**config.mk**
```make
export PLATFORM = asap7
export DESIGN_NAME = binary_mul_15_1_bi
export DESIGN_NICKNAME = d
export VERILOG_FILES = /design/src/rtl/binary_mul_pkg.sv /design/src/rtl/binary_mul_stage.sv /design/src/rtl/binary_mul_15_1_bi.sv
export SDC_FILE = /design/constraint.sdc
export NUM_CORES = 1
export LEC_CHECK = 0
export ABC_AREA = 1
export BUFFER_PORTS_ARGS = -buffer_cell BUFx2_ASAP7_75t_R
export CAP_MARGIN = 20
export CORE_ASPECT_RATIO = 1.75
export CORE_UTILIZATION = 64
export CORNER = TC
export CTS_CLUSTER_DIAMETER = 20
export CTS_CLUSTER_SIZE = 40
export DETAILED_ROUTE_END_ITERATION = 10
export GPL_TIMING_DRIVEN = 1
export PLACE_DENSITY = 0.85
export SKIP_CTS_REPAIR_TIMING = 1
export SYNTH_ARGS = -nofsm -noshare
export SYNTH_HDL_FRONTEND = slang
export SYNTH_SLANG_ARGS = --single-unit
export TNS_END_PERCENT = 10
```
**constraint.sdc**
```tcl
# times in ps, capacitances in fF
create_clock -name clk -period 405 [get_ports clk]
set_input_delay 81 -clock clk [delete_from_list [all_inputs] [get_ports clk]]
set_output_delay 81 -clock clk [all_outputs]
set_load 5 [all_outputs]
```
**src/rtl/binary_mul_pkg.sv**
```systemverilog
// binary_mul_pkg: shared widths and per-stage register layout for the radix-2 signed multiplier.
package binary_mul_pkg;
    localparam int WIDTH   = 15;
    localparam int PWIDTH  = 2 * WIDTH - 1;
    localparam int LATENCY = WIDTH + 1;
    typedef struct packed {
        logic signed [WIDTH-1:0] a;
        logic [WIDTH-1:0]        b;
        logic [PWIDTH-1:0]       acc;
    } stage_t;
endpackage

```
**src/rtl/binary_mul_stage.sv**
```systemverilog
// binary_mul_stage: one combinational radix-2 step; the top bit carries weight -2^BIT, so it subtracts.
module binary_mul_stage
    import binary_mul_pkg::*;
#(
    parameter int BIT = 0
) (
    input  logic signed [WIDTH-1:0] a,
    input  logic                    b_bit,
    input  logic [PWIDTH-1:0]       acc_in,
    output logic [PWIDTH-1:0]       acc_out
);
    logic [PWIDTH-1:0] pp;
    assign pp      = b_bit ? {{(PWIDTH-WIDTH){a[WIDTH-1]}}, a} << BIT : '0;
    assign acc_out = (BIT == WIDTH - 1) ? acc_in - pp : acc_in + pp;
endmodule

```
**src/rtl/binary_mul_15_1_bi.sv**
```systemverilog
// binary_mul_15_1_bi: fully pipelined signed 15x15 -> 29-bit multiplier, 16 enabled edges of latency.
// Defining BINARY_MUL_15_1_BI_VALID_EN adds in_valid/out_valid carried alongside the data.
module binary_mul_15_1_bi
    import binary_mul_pkg::*;
(
    input  logic                     clk,
    input  logic                     rst_n,
    input  logic                     en,
    input  logic signed [WIDTH-1:0]  A,
    input  logic signed [WIDTH-1:0]  B,
`ifdef BINARY_MUL_15_1_BI_VALID_EN
    input  logic                     in_valid,
    output logic                     out_valid,
`endif
    output logic signed [PWIDTH-1:0] P
);
    stage_t            s   [WIDTH];
    logic [PWIDTH-1:0] nxt [WIDTH];
    for (genvar i = 0; i < WIDTH; i++) begin : g_step
        binary_mul_stage #(.BIT(i)) u_step (
            .a       (s[i].a),
            .b_bit   (s[i].b[i]),
            .acc_in  (s[i].acc),
            .acc_out (nxt[i])
        );
    end
    // the rst_n port is active-high despite its name
    always_ff @(posedge clk) begin
        if (rst_n) begin
            for (int k = 0; k < WIDTH; k++) s[k] <= '0;
            P <= '0;
        end else if (en) begin
            s[0] <= '{a: A, b: B, acc: '0};
            for (int k = 1; k < WIDTH; k++) s[k] <= '{a: s[k-1].a, b: s[k-1].b, acc: nxt[k-1]};
            P <= nxt[WIDTH-1];
        end
    end
`ifdef BINARY_MUL_15_1_BI_VALID_EN
    logic [LATENCY-1:0] vld;
    always_ff @(posedge clk) begin
        if (rst_n) vld <= '0;
        else if (en) vld <= {vld[LATENCY-2:0], in_valid};
    end
    assign out_valid = vld[LATENCY-1];
`endif
endmodule

```
### Word level (Yosys, flattened, before mapping)

Memory sizes are Yosys's and may differ from the RTL's.
Index checks and enable logic that the tools add are counted.

| storage, ports and cells | value |
|---|---|
| bits in writable memories | 885 |
| input bits | 33 |
| register bits after elaboration | 29 |
| output and inout bits | 29 |
| word-level logic and storage cells | 67 |
| memories | 1 |

Memories:

| memory | words | bits a word | read ports | clocked after memory_dff | write ports | line | text |
|---|---|---|---|---|---|---|---|
| s | 15 | 59 | 15 | 0 | 15 | binary_mul_15_1_bi.sv:17 | `stage_t s [WIDTH];` |

| cells by class | value |
|---|---|
| add/subtract/negate cells | 15 |
| bitwise gates (word level) | 15 |
| muxes and demuxes | 35 |

Operator list:

| operator | number |
|---|---|
| $mux W59 | 15 |
| $mux W29 | 15 |
| $add A29 B29 Y29 | 14 |
| $sub A29 B29 Y29 | 1 |
| $or A1 B1 Y1 | 15 |
| $mux W1 | 5 |

### Depth between registers and ports, before layout

Gate-level depths: netlist (run 1).

| depth | value |
|---|---|
| word-level depth | 4 |
| depth in mapped cells | 13 |
| depth with buffers taken out | 12 |

### By module

Synthesis (run 1) repeated with hierarchy kept, for this count alone.

| second synthesis, totals | value |
|---|---|
| cells, all modules | 8481 |
| area total of the unflattened synthesis | 997.287 sq um |

By module, submodules not included:

| module | area an instance (sq um) | sequential area each (sq um) | times used | cells each |
|---|---|---|---|---|
| binary_mul_15_1_bi | 543.236 | 227.448 | 1 | 4164 |
| binary_mul_stage (g_step[0].u_step) | 44.804 | 0.000 | 1 | 432 |
| binary_mul_stage (g_step[1].u_step) | 42.501 | 0.000 | 1 | 401 |
| binary_mul_stage (g_step[2].u_step) | 37.558 | 0.000 | 1 | 362 |
| binary_mul_stage (g_step[3].u_step) | 36.348 | 0.000 | 1 | 346 |
| binary_mul_stage (g_step[4].u_step) | 34.671 | 0.000 | 1 | 324 |
| binary_mul_stage (g_step[5].u_step) | 33.388 | 0.000 | 1 | 315 |
| binary_mul_stage (g_step[6].u_step) | 30.399 | 0.000 | 1 | 283 |
| binary_mul_stage (g_step[7].u_step) | 28.431 | 0.000 | 1 | 271 |
| binary_mul_stage (g_step[8].u_step) | 28.285 | 0.000 | 1 | 254 |
| binary_mul_stage (g_step[9].u_step) | 24.538 | 0.000 | 1 | 244 |
| binary_mul_stage (g_step[13].u_step) | 24.363 | 0.000 | 1 | 241 |
| binary_mul_stage (g_step[14].u_step) | 23.168 | 0.000 | 1 | 213 |
| binary_mul_stage (g_step[10].u_step) | 22.759 | 0.000 | 1 | 227 |
| +2 rows | - | - | - | - |

### Worst setup path before layout (run 1)

No wires, ideal clock.

| path | value |
|---|---|
| path type | register to register |
| start | memory s[14][43] (netlist bit) |
| end | register P[27] |
| cell stages (with the launch flop) | 14 |
| data arrival time | 344.2 ps |
| clock period less this slack | 364.9 ps |
| buffers on the path | 1 |
| required time | 384.3 ps |
| library setup time | 20.7 ps |
| slack | 40.1 ps |
| path through | DFFHQNx1 BUFx2 NOR2x1 NAND2x1 FAx1 INVx1 FAx1 NOR2x1 OAI21x1 INVx1 NAND3x1 NAND2x1 AND2x2 OAI21x1 |

RTL lines:

| element | line | text |
|---|---|---|
| from (decl) | binary_mul_15_1_bi.sv:17 |  |
| to (signal assigned) | binary_mul_15_1_bi.sv:35 | `P <= nxt[WIDTH-1];` |
| to (decl) | binary_mul_15_1_bi.sv:15 | `output logic signed [PWIDTH-1:0] P` |

==> results by group, run 1 <==
Yosys
  – Synthesized instance count: 5404
  – Dominant cells by area after synthesis: DFFHQNx1, AO22x1, OAI21x1
  – Sequential-to-total area share from yosys stat: 33.3%
  – Avg Inst Size Synth: 0.122 um^2
  – Synthesized area: 660 um^2
  – Syn nets: 5454
  – Yosys reg bits: 754
  – Area leader, netlist: DFFHQNx1
  – Synth Flop Type: DFFHQNx1
  – Netlist cell types: 44
  – Async SR Flop Fraction: 0%
  – Synth top area share: 33.3%
  – YS warnings: 1

Min path
  – Hold WC Path Type: input pin to flop
  – Min-delay src: A[5]

Timing
  – Period utilization: 115%
  – Setup Skew: 15.3 ps
  – Fin. Hold Viols: 0
  – Max Fclk: 2140 MHz
  – Setup WS post-layout: -62.4 ps
  – Worst-margin pin slew: 737 ps
  – Slew Viols, Final: 282
  – RSZ-0062 raised after global routing: false
  – Worst slew margin: -130%
  – Final min period: 467 ps
  – Final setup fails: 161
  – Hold_ws: 10.2 ps

Job
  – Maxcap violations: 0

Final layout
  – Finished Cell Area: 672 um^2
  – Share of cells above drive strength 1: 16.0%
  – Synthesis-to-layout area growth: 1.86%
  – Nets: 5423
  – Layout fillers: 5265
  – Ant diodes: 0

Pwr
  – Leak: 621 nW
  – Power density over the cells: 5000 nW/um^2
  – Max VDD drop: 4.24 mV

Floorplan
  – Die Wd: 26.3 um
  – Initial Util: 64.2%
  – Die height: 44.5 um
  – Die ar.: 1170 um^2
  – Row count: 157
  – Core footprint: 1030 um^2
  – Top Ports: 62

Global routing
  – Number of global-route vias before repair: 40900
  – First-pass GRT wire length: 19100 um
  – Total global-route track usage: 12.2%
  – GRT overflow: 0
  – Largest net degree at the start of global routing: 302

Place
  – Detailed Place HPWL: 9800 um
  – Routability Congestion: 0.680
  – PortBufs: 61
  – Placed inst area: 663 um^2

Clock network
  – Clock Sinks: 754
  – TritonCTS Buffers: 22
  – CTS tree: done
  – Clock latency on the worst-skew pair: 107 ps
  – Root Driver: BUFx8
  – H-Tree Depth: 1
  – CTS Buffer Depth: 3
  – Clk pin slew, worst setup/hold paths: 29 ps

Route
  – Vias: 42200
  – Initial DRC Count: 842
  – Average wire per standard cell: 2.13 um
  – M3 WL: 7810 um
  – Post-route ant nets: 0
  – M4 routed WL: 441 um
  – Vias per inst: 7.42
  – Final WL: 12100 um
  – Residual DRC: 0
  – Wire length on M2: 3390 um
  – Pre-antenna DRT Iters: 4

Run status
  – Failing checks: slew limit, setup timing
  – Status: finished with violations

Critical path
  – Kind of critical path: input pin to flop
  – R2R setup slack: 19 ps
  – Worst setup SP type: input pin
  – Worst R2R Start: s[2][31]$_SDFFCE_PN0P_
  – Max FO, Critical Path: 301
  – Crit path launch: en
  – CP Data Arrival Time: 557 ps
  – Required @ worst endpoint: 494 ps
  – Crit. End Element: flop
-- area by class of cell --
cell class                 count  area (um^2)  share of cell area [%]
multi-input combinational   3319          372                    55.3
sequential                   754          220                    32.7
inverter                    1120         49.4                    7.35
timing repair buffer         156         14.7                    2.19
tap                          314         9.16                    1.36
clock buffer                  22         6.62                   0.985
clock inverter                 2        0.481                  0.0716
-- flip-flops by register name, summed over array words and instances (netlist names) --
| name | cells |
|---|---|
| P | 29 |
| s | 725 |
-- where the power goes --
group | internal (mW) | total (mW) | switching (mW)
Sequential | 2.20 | 2.21 | 0.00452
Clock | 0.358 | 1.02 | 0.661
Combinational | 0.0408 | 0.137 | 0.0961
Total | 2.60 | 3.36 | 0.761
-- cells in the mapped netlist, types with 4 or more instances --
cell	n
OR2x2	16
OAI22x1	79
BUFx6f	15
AND2x4	6
XOR2x1	8
BUFx2	169
NAND2x1	448
NOR2x2	37
NOR3x1	17
AO22x1	505
AO22x2	4
NAND2x2	39
AOI21x1	267
OR3x2	4
FAx1	17
NAND3x1	25
AO32x1	58
XOR2x2	195
XNOR2x2	33
OR3x1	95
DFFHQNx1	754
AO21x1	226
INVx2	20
BUFx3	13
NOR2x1	356
AND3x1	34
BUFx12f	11
OA21x2	81
INVx1	1098
XNOR2x1	4
OAI21x1	519
AND2x2	231
-- placed cells by master (no fill, tap or decap), drive strengths merged, types with 3 or more instances in the layout --
cell type	n
AND2	237
AND3	37
AO21	226
AO22	509
AO32	58
AOI21	267
BUF	178
DFFHQN	754
FA	17
INV	1121
MAJ	3
NAND2	487
NAND3	26
NOR2	393
NOR3	19
OA21	81
OAI21	519
OAI22	79
OR2	16
OR3	99
XNOR2	37
XOR2	203
-- critical path, cell delays in order --
cell,delay [ps]
BUFx2,30
INVx1,22
NOR2x1,24
BUFx24,39
AO22x1,120
-- logic make-up after synthesis --
logic type / synth area share, %
flops: 33.3
fa+ha+maj: 0.585
buf+inv: 10.3
compound gates: 31.2
simple gates: 18.8
xor+xnor: 5.86
-- per-layer routing --
layer,share of wire [%],global-route usage (%)
M2,28,19.5
M3,65,33.6
M4,3.6,0.863
M7,0.26,0.258
M6,0.0083,0
M5,3.4,3.08
-- per-stage QoR --
stage / utilization [%] / instances / setup TNS (ps) / setup WS, ps / total power [mW]
finish: 65.4 / 5687 / -5722 / -62.4 / 3.36
global route: 65.4 / 5687 / 0 / 6.51 / 3.42
CTS: 65.2 / 5654 / 0 / 16.0 / 3.36
detailed placement: 64.5 / 5630 / 0 / 13.8 / 2.43
global placement: 64.5 / 5630 / 0 / 16.5 / 2.43
floorplan: - / 5404 / 0 / 40.1 / 2.41
-- path summary, 6_finish.rpt --
kind | endpoint | cells after the start
worst max register to register | s[3][16]$_SDFFCE_PN0P_ | 11
worst min-delay path | s[0][49]$_SDFFCE_PN0P_ | 3
worst max-delay path | P[11]$_SDFFE_PP0P_ | 5
worst min register to register | s[14][44]$_SDFFCE_PP0P_ | 1
Note: power is estimated with default switching activity, not from simulation.
==> inputs of run 2 (changes only) <==
- ABC_AREA: 1 -> unset
==> results by group, run 2 <==
Place
  – Placed inst area: 694 um^2 (was 663 um^2)
  – DP Cell Count: 5596 (was 5630)
  – PortBufs: 61 (unchanged)
  – DP Worst Slack: -152 ps (was 13.8 ps)
  – Detailed Place HPWL: 9000 um (was 9800 um)
  – Routability Congestion: 0.566 (was 0.680)

Pwr
  – Max VDD drop: 4.38 mV (was 4.24 mV)
  – Power density over the cells: 6160 nW/um^2 (was 5000 nW/um^2)
  – Internal Power: 3.14 mW (was 2.60 mW)
  – Sequential fraction of design power: 56.6% (was 65.6%)
  – Leak: 694 nW (was 621 nW)
  – Clk network pwr share: 23.7% (was 30.3%)
  – Sw frac: 27.9% (was 22.6%)
  – Psw: 1.22 mW (was 0.761 mW)
  – Combinational share of power: 19.8% (was 4.1%)

Timing
  – Setup Skew: 16.1 ps (was 15.3 ps)
  – Slew Viols, Final: 0 (was 282)
  – RSZ-0062 raised after global routing: true (was false)
  – Setup WS post-layout: -138 ps (was -62.4 ps)
  – Final setup fails: 152 (was 161)
  – Period utilization: 134% (was 115%)
  – Hold_ws: 11.7 ps (was 10.2 ps)
  – Max Fclk: 1840 MHz (was 2140 MHz)
  – Final min period: 543 ps (was 467 ps)
  – Fin. Hold Viols: 0 (unchanged)
  – Worst-margin pin slew: 197 ps (was 737 ps)
  – Worst slew margin: 38.3% (was -130%)

Yosys
  – Yosys reg bits: 754 (unchanged)
  – Synthesized area: 656 um^2 (was 660 um^2)
  – Async SR Flop Fraction: 0% (unchanged)
  – Dominant cells by area after synthesis: DFFHQNx1, OA211x2, XNOR2x2 (was DFFHQNx1, AO22x1, OAI21x1)
  – Syn nets: 5100 (was 5454)
  – YS warnings: 1 (unchanged)
  – Synth top area share: 33.5% (was 33.3%)
  – Synth Flop Type: DFFHQNx1 (unchanged)
  – Area leader, netlist: DFFHQNx1 (unchanged)
  – Top cells by count, synth: DFFHQNx1, NAND2x1, OA211x2, INVx1, BUFx2 (was INVx1, DFFHQNx1, OAI21x1, AO22x1, NAND2x1)
  – Sequential-to-total area share from yosys stat: 33.5% (was 33.3%)
  – Top-count cell post-synth: DFFHQNx1 (was INVx1)
  – Avg Inst Size Synth: 0.130 um^2 (was 0.122 um^2)
  – Synthesized instance count: 5050 (was 5404)
  – Netlist cell types: 46 (was 44)

Final layout
  – Regs by FF count: s x725, P x29 (unchanged)
  – Non-Filler Instances: 5667 (was 5687)
  – Share of cells above drive strength 1: 43.9% (was 16.0%)
  – Max reg flops: 725 (unchanged)
  – Commonest cells after routing, fill and taps aside: DFFHQNx1, NAND2x1, OA211x2 (was INVx1, DFFHQNx1, OAI21x1)
  – Largest reg by FF count: s (unchanged)
  – Nets: 5405 (was 5423)
  – Synthesis-to-layout area growth: 7.67% (was 1.86%)
  – Most common cell after layout, fill and taps aside: DFFHQNx1 (was INVx1)
  – Layout fillers: 4777 (was 5265)
  – Finished Cell Area: 707 um^2 (was 672 um^2)
  – Ant diodes: 0 (unchanged)

Route
  – Residual DRC: 0 (unchanged)
  – Initial DRC Count: 1032 (was 842)
  – Post-route ant nets: 0 (unchanged)
  – Average wire per standard cell: 2.12 um (was 2.13 um)
  – Vias per inst: 7.79 (was 7.42)
  – Pre-antenna DRT Iters: 4 (unchanged)
  – Final WL: 12000 um (was 12100 um)
  – Vias: 44200 (was 42200)

Min path
  – Hold WC Path Type: input pin to flop (unchanged)

Floorplan
  – Die height: 44.4 um (was 44.5 um)
  – Row count: 156 (was 157)
  – Die Wd: 26.2 um (was 26.3 um)
  – Die ar.: 1160 um^2 (was 1170 um^2)
  – Top Ports: 62 (unchanged)
  – Initial Util: 64.6% (was 64.2%)
  – Core footprint: 1020 um^2 (was 1030 um^2)

Clock network
  – H-Tree Depth: 1 (unchanged)
  – CTS Buffer Depth: 3 (unchanged)
  – Clock latency on the worst-skew pair: 108 ps (was 107 ps)
  – Clock Sinks: 754 (unchanged)
  – Clk pin slew, worst setup/hold paths: 41 ps (was 29 ps)
  – TritonCTS Buffers: 22 (unchanged)
  – Root Driver: BUFx8 (unchanged)
  – CTS tree: done (unchanged)

Run status
  – Status: finished with violations (unchanged)
  – Failing checks: setup timing (was slew limit, setup timing)

Global routing
  – Number of global-route vias before repair: 41800 (was 40900)
  – Total global-route track usage: 12.1% (was 12.2%)
  – First-pass GRT wire length: 19100 um (about the same)
  – GRT overflow: 0 (unchanged)
  – Largest net degree at the start of global routing: 154 (was 302)

Critical path
  – Kind of critical path: flop to flop (was input pin to flop)
  – CP Data Arrival Time: 635 ps (was 557 ps)
  – Crit. End Element: flop (unchanged)
  – Max FO, Critical Path: 4 (was 301)
  – Required @ worst endpoint: 498 ps (was 494 ps)
  – Worst setup SP type: flop (was input pin)

Job
  – Maxcap violations: 0 (unchanged)
-- run 2: changes by cell type in the layout (fill, tap and decap cells not counted), sizes merged, moves of 232 or more --
cell | previous run | this run
AO22 | 509 | 54
AOI21 | 267 | 35
BUF | 178 | 695
INV | 1121 | 473
OA211 | 0 | 575
OAI21 | 519 | 78
XNOR2 | 37 | 380
-- run 2: final cells by class --
cell class	count	area (um^2)	share of cell area, %
Multi-Input combinational cell	3432	388	54.9
Clock inverter	2	0.656	0.0928
Timing Repair Buffer	673	61.9	8.76
Sequential cell	754	220	31.1
Tap cell	312	9.10	1.29
Clock buffer	22	6.62	0.937
Inverter	472	20.8	2.94
-- run 2: worst max-delay path: stages (launching register included) --
cell      delay (ps)
DFFHQNx1          64
OR2x2             29
FAx1              24
INVx1             23
FAx1              31
BUFx3             30
OA221x2           40
AO211x2           25
AOI221x1          27
AO21x1            29
AO21x2            26
OA21x2            23
AND4x2            42
OR4x1             19
AND4x1            32
XNOR2x2           35
AO22x2            25
-- run 2: path summary, 6_finish.rpt --
kind / to / startpoint / slack (ps) / cells after the start
max: P[27]$_SDFFE_PP0P_ / s[14][43]$_SDFFCE_PP0P_ / -138 / 16
min: s[0][56]$_SDFFCE_PN0P_ / A[12] / 12 / 3
max reg2reg: P[27]$_SDFFE_PP0P_ / s[14][43]$_SDFFCE_PP0P_ / -138 / 16
min reg2reg: s[1][0]$_SDFFCE_PN0P_ / s[1][0]$_SDFFCE_PN0P_ / 54 / 1
-- run 2: metal layers --
metal / vias to the layer above / GRT usage [%] / share of wire [%] / wire length, um
M3: 1663 / 32.8 / 63 / 7610
M1: 17800 / - / - / -
M2: 24500 / 21.5 / 29 / 3530
M5: 2 / 1.72 / 1.8 / 218
M4: 167 / 0.863 / 5.3 / 634
M7: - / 0 / 0.025 / 3
M6: 2 / 0 / 0 / 0
-- run 2: power by group through the flow --
stage               registers (mW)  logic (mW)  clock network, mW
detailed placement            2.55       0.841                  0
global placement              2.55       0.831                  0
CTS                           2.46       0.844               1.03
global route                  2.47       0.896               1.08
finish                        2.46       0.860               1.03
floorplan                     2.53       0.709                  0
-- run 2: metrics by stage --
| stage | setup TNS, ps | utilization (%) | power [mW] |
|---|---|---|---|
| CTS | -10449 | 69.0 | 4.34 |
| detailed placement | -8795 | 68.2 | 3.40 |
| global placement | -8200 | 68.2 | 3.38 |
| floorplan | -11636 | - | 3.24 |
| global route | -11066 | 69.5 | 4.45 |
| finish | -9189 | 69.5 | 4.35 |
-- run 2: cells by family (layout without fill, tap and decap cells) --
| logic type | count (synthesis) | in the layout | synth area share [%] |
|---|---|---|---|
| fa+ha+maj | 144 | 144 | 3.07 |
| simple gates | 1416 | 1416 | 19.3 |
| xor+xnor | 464 | 464 | 11.3 |
| flops | 754 | 754 | 33.5 |
| buf+inv | 864 | 1169 | 7.53 |
| compound gates | 1408 | 1408 | 25.3 |
==> inputs of run 3 (changes only) <==
- CORE_UTILIZATION: 64 -> 65
- CTS_BUF_LIST: unset -> BUFx2_ASAP7_75t_R BUFx4_ASAP7_75t_R BUFx8_ASAP7_75t_R
- PLACE_DENSITY: 0.85 -> 0.86
==> results by group, run 3 (same netlist as run 2, synthesis figures left out) <==
Route
  – Residual DRC: 0 (unchanged)
  – Vias per inst: 7.78 (was 7.79)
  – Post-route ant nets: 0 (unchanged)
  – Initial DRC Count: 1023 (was 1032)
  – Final WL: 12000 um (about the same)
  – Average wire per standard cell: 2.11 um (was 2.12 um)
  – Vias: 44100 (was 44200)
  – Pre-antenna DRT Iters: 6 (was 4)

Critical path
  – R2R setup slack: -131 ps (was -138 ps)
  – Kind of critical path: flop to flop (unchanged)
  – Required @ worst endpoint: 489 ps (was 498 ps)
  – Max FO, Critical Path: 4 (unchanged)
  – Crit. End Element: flop (unchanged)
  – CP Data Arrival Time: 620 ps (was 635 ps)
  – Worst setup SP type: flop (unchanged)
  – Worst R2R Start: s[14][14]$_SDFFCE_PP0P_ (was s[14][43]$_SDFFCE_PP0P_)
  – Reg2Reg Depth: 16 (unchanged)
  – Reg-to-Reg End: P[27]$_SDFFE_PP0P_ (unchanged)

Global routing
  – Total global-route track usage: 12.2% (was 12.1%)
  – First-pass GRT wire length: 19000 um (was 19100 um)
  – Largest net degree at the start of global routing: 264 (was 154)
  – GRT overflow: 0 (unchanged)
  – Number of global-route vias before repair: 41900 (was 41800)

Timing
  – Slew Viols, Final: 50 (was 0)
  – Setup Skew: 14.0 ps (was 16.1 ps)
  – Final TNS setup: -9060 ps (was -9189 ps)
  – Final setup fails: 149 (was 152)
  – Setup WS post-layout: -131 ps (was -138 ps)
  – Final min period: 536 ps (was 543 ps)
  – Worst-margin pin slew: 339 ps (was 197 ps)
  – Period utilization: 132% (was 134%)
  – Max Fclk: 1860 MHz (was 1840 MHz)
  – Fin. Hold Viols: 0 (unchanged)
  – RSZ-0062 raised after global routing: true (unchanged)
  – Worst slew margin: -5.81% (was 38.3%)

Final layout
  – Nets: 5410 (was 5405)
  – Regs by FF count: s x725, P x29 (unchanged)
  – Layout fillers: 4719 (was 4777)
  – Synthesis-to-layout area growth: 7.50% (was 7.67%)
  – Largest reg by FF count: s (unchanged)
  – Commonest cells after routing, fill and taps aside: DFFHQNx1, NAND2x1, OA211x2 (unchanged)
  – Share of cells above drive strength 1: 43.9% (about the same)
  – Finished Cell Area: 706 um^2 (was 707 um^2)
  – Most common cell after layout, fill and taps aside: DFFHQNx1 (unchanged)
  – Max reg flops: 725 (unchanged)
  – Ant diodes: 0 (unchanged)

Clock network
  – Root Driver: BUFx8 (unchanged)
  – Clock latency on the worst-skew pair: 105 ps (was 108 ps)
  – CTS tree: done (unchanged)
  – TritonCTS Buffers: 22 (unchanged)
  – H-Tree Depth: 1 (unchanged)
  – CTS Buffer Depth: 3 (unchanged)
  – Clock Sinks: 754 (unchanged)
  – Clk pin slew, worst setup/hold paths: 38 ps (was 41 ps)

Floorplan
  – Die Wd: 26.0 um (was 26.2 um)
  – Top Ports: 62 (unchanged)
  – Initial Util: 65.4% (was 64.6%)
  – Core footprint: 1000 um^2 (was 1020 um^2)
  – Die height: 44.0 um (was 44.4 um)
  – Die ar.: 1150 um^2 (was 1160 um^2)
  – Row count: 155 (was 156)

Place
  – Routability Congestion: 0.567 (was 0.566)
  – Placed inst area: 695 um^2 (was 694 um^2)
  – PortBufs: 61 (unchanged)
  – Detailed Place HPWL: 9010 um (was 9000 um)

Min path
  – Cell depth of the worst hold path: 2 (was 3)
  – Hold WC Path Type: input pin to flop (unchanged)
  – Min-delay src: A[1] (was A[12])
  – WHS Endpoint: s[0][45]$_SDFFCE_PN0P_ (was s[0][56]$_SDFFCE_PN0P_)

Pwr
  – Power density over the cells: 5880 nW/um^2 (was 6160 nW/um^2)
  – Leak: 692 nW (was 694 nW)
  – Pwr Total: 4.15 mW (was 4.35 mW)
  – Max VDD drop: 3.67 mV (was 4.38 mV)

Run status
  – Failing checks: slew limit, setup timing (was setup timing)
  – Status: finished with violations (unchanged)

Job
  – Maxcap violations: 0 (unchanged)
## run 3: power by group
part	leakage [nW]	total, mW	internal [mW]	switching (mW)
Sequential	169	2.46	2.33	0.132
Combinational	517	0.869	0.453	0.415
Clock	5.56	0.821	0.195	0.625
## run 3: worst max path at each step
stage | to | startpoint | slack [ps] | cells past startpoint
floorplan | P[27]$_SDFFE_PP0P_ | s[14][43]$_SDFFCE_PP0P_ | -214 | 19
CTS | P[27]$_SDFFE_PP0P_ | s[14][43]$_SDFFCE_PP0P_ | -155 | 15
global placement | P[27]$_SDFFE_PP0P_ | s[14][14]$_SDFFCE_PP0P_ | -142 | 17
finish | P[27]$_SDFFE_PP0P_ | s[14][14]$_SDFFCE_PP0P_ | -131 | 16
global route | P[27]$_SDFFE_PP0P_ | s[14][14]$_SDFFCE_PP0P_ | -151 | 16
detailed placement | P[27]$_SDFFE_PP0P_ | s[14][43]$_SDFFCE_PP0P_ | -143 | 15
## run 3: area by class of cell
class	instances	area [um^2]	share of cell area [%]
multi-input cells	3432	388	55.0
flip-flops and latches	754	220	31.2
repair buffers	678	63.7	9.03
inverters	472	20.8	2.94
well taps	310	9.04	1.28
clock buffers	22	3.85	0.546
clock inverters	2	0.452	0.0641
## run 3: critical path, stage by stage (launching register included)
cell and delay, ps:
DFFHQNx1 61, INVx1 14, OR3x1 33, FAx1 30, INVx1 22, FAx1 37, AND4x1 49, AO211x2 31
AOI221x1 27, AO21x1 33, AO21x2 30, OA21x2 25, AND4x2 23, OR4x1 34, AND4x1 20, XNOR2x2 28
AO22x1 21
## run 3: through the flow
step / utilization, % / setup WS, ps / hold WS, ps / std cells
global placement: 69.2 / -142 / 53.4 / 5597
finish: 70.3 / -131 / 6.91 / 5670
CTS: 69.7 / -155 / -2.10 / 5623
global route: 70.3 / -151 / 0.0420 / 5670
detailed placement: 69.3 / -143 / 54.6 / 5599
floorplan: - / -214 / 52.0 / 5050
## run 3: per-layer routing
metal	vias to the layer above	wire [um]	track usage (%)
M7	-	0	0
M6	0	0	0
M5	0	241	1.93
M4	162	631	0.870
M3	1566	7630	33.0
M2	24500	3460	21.3
M1	17900	-	-
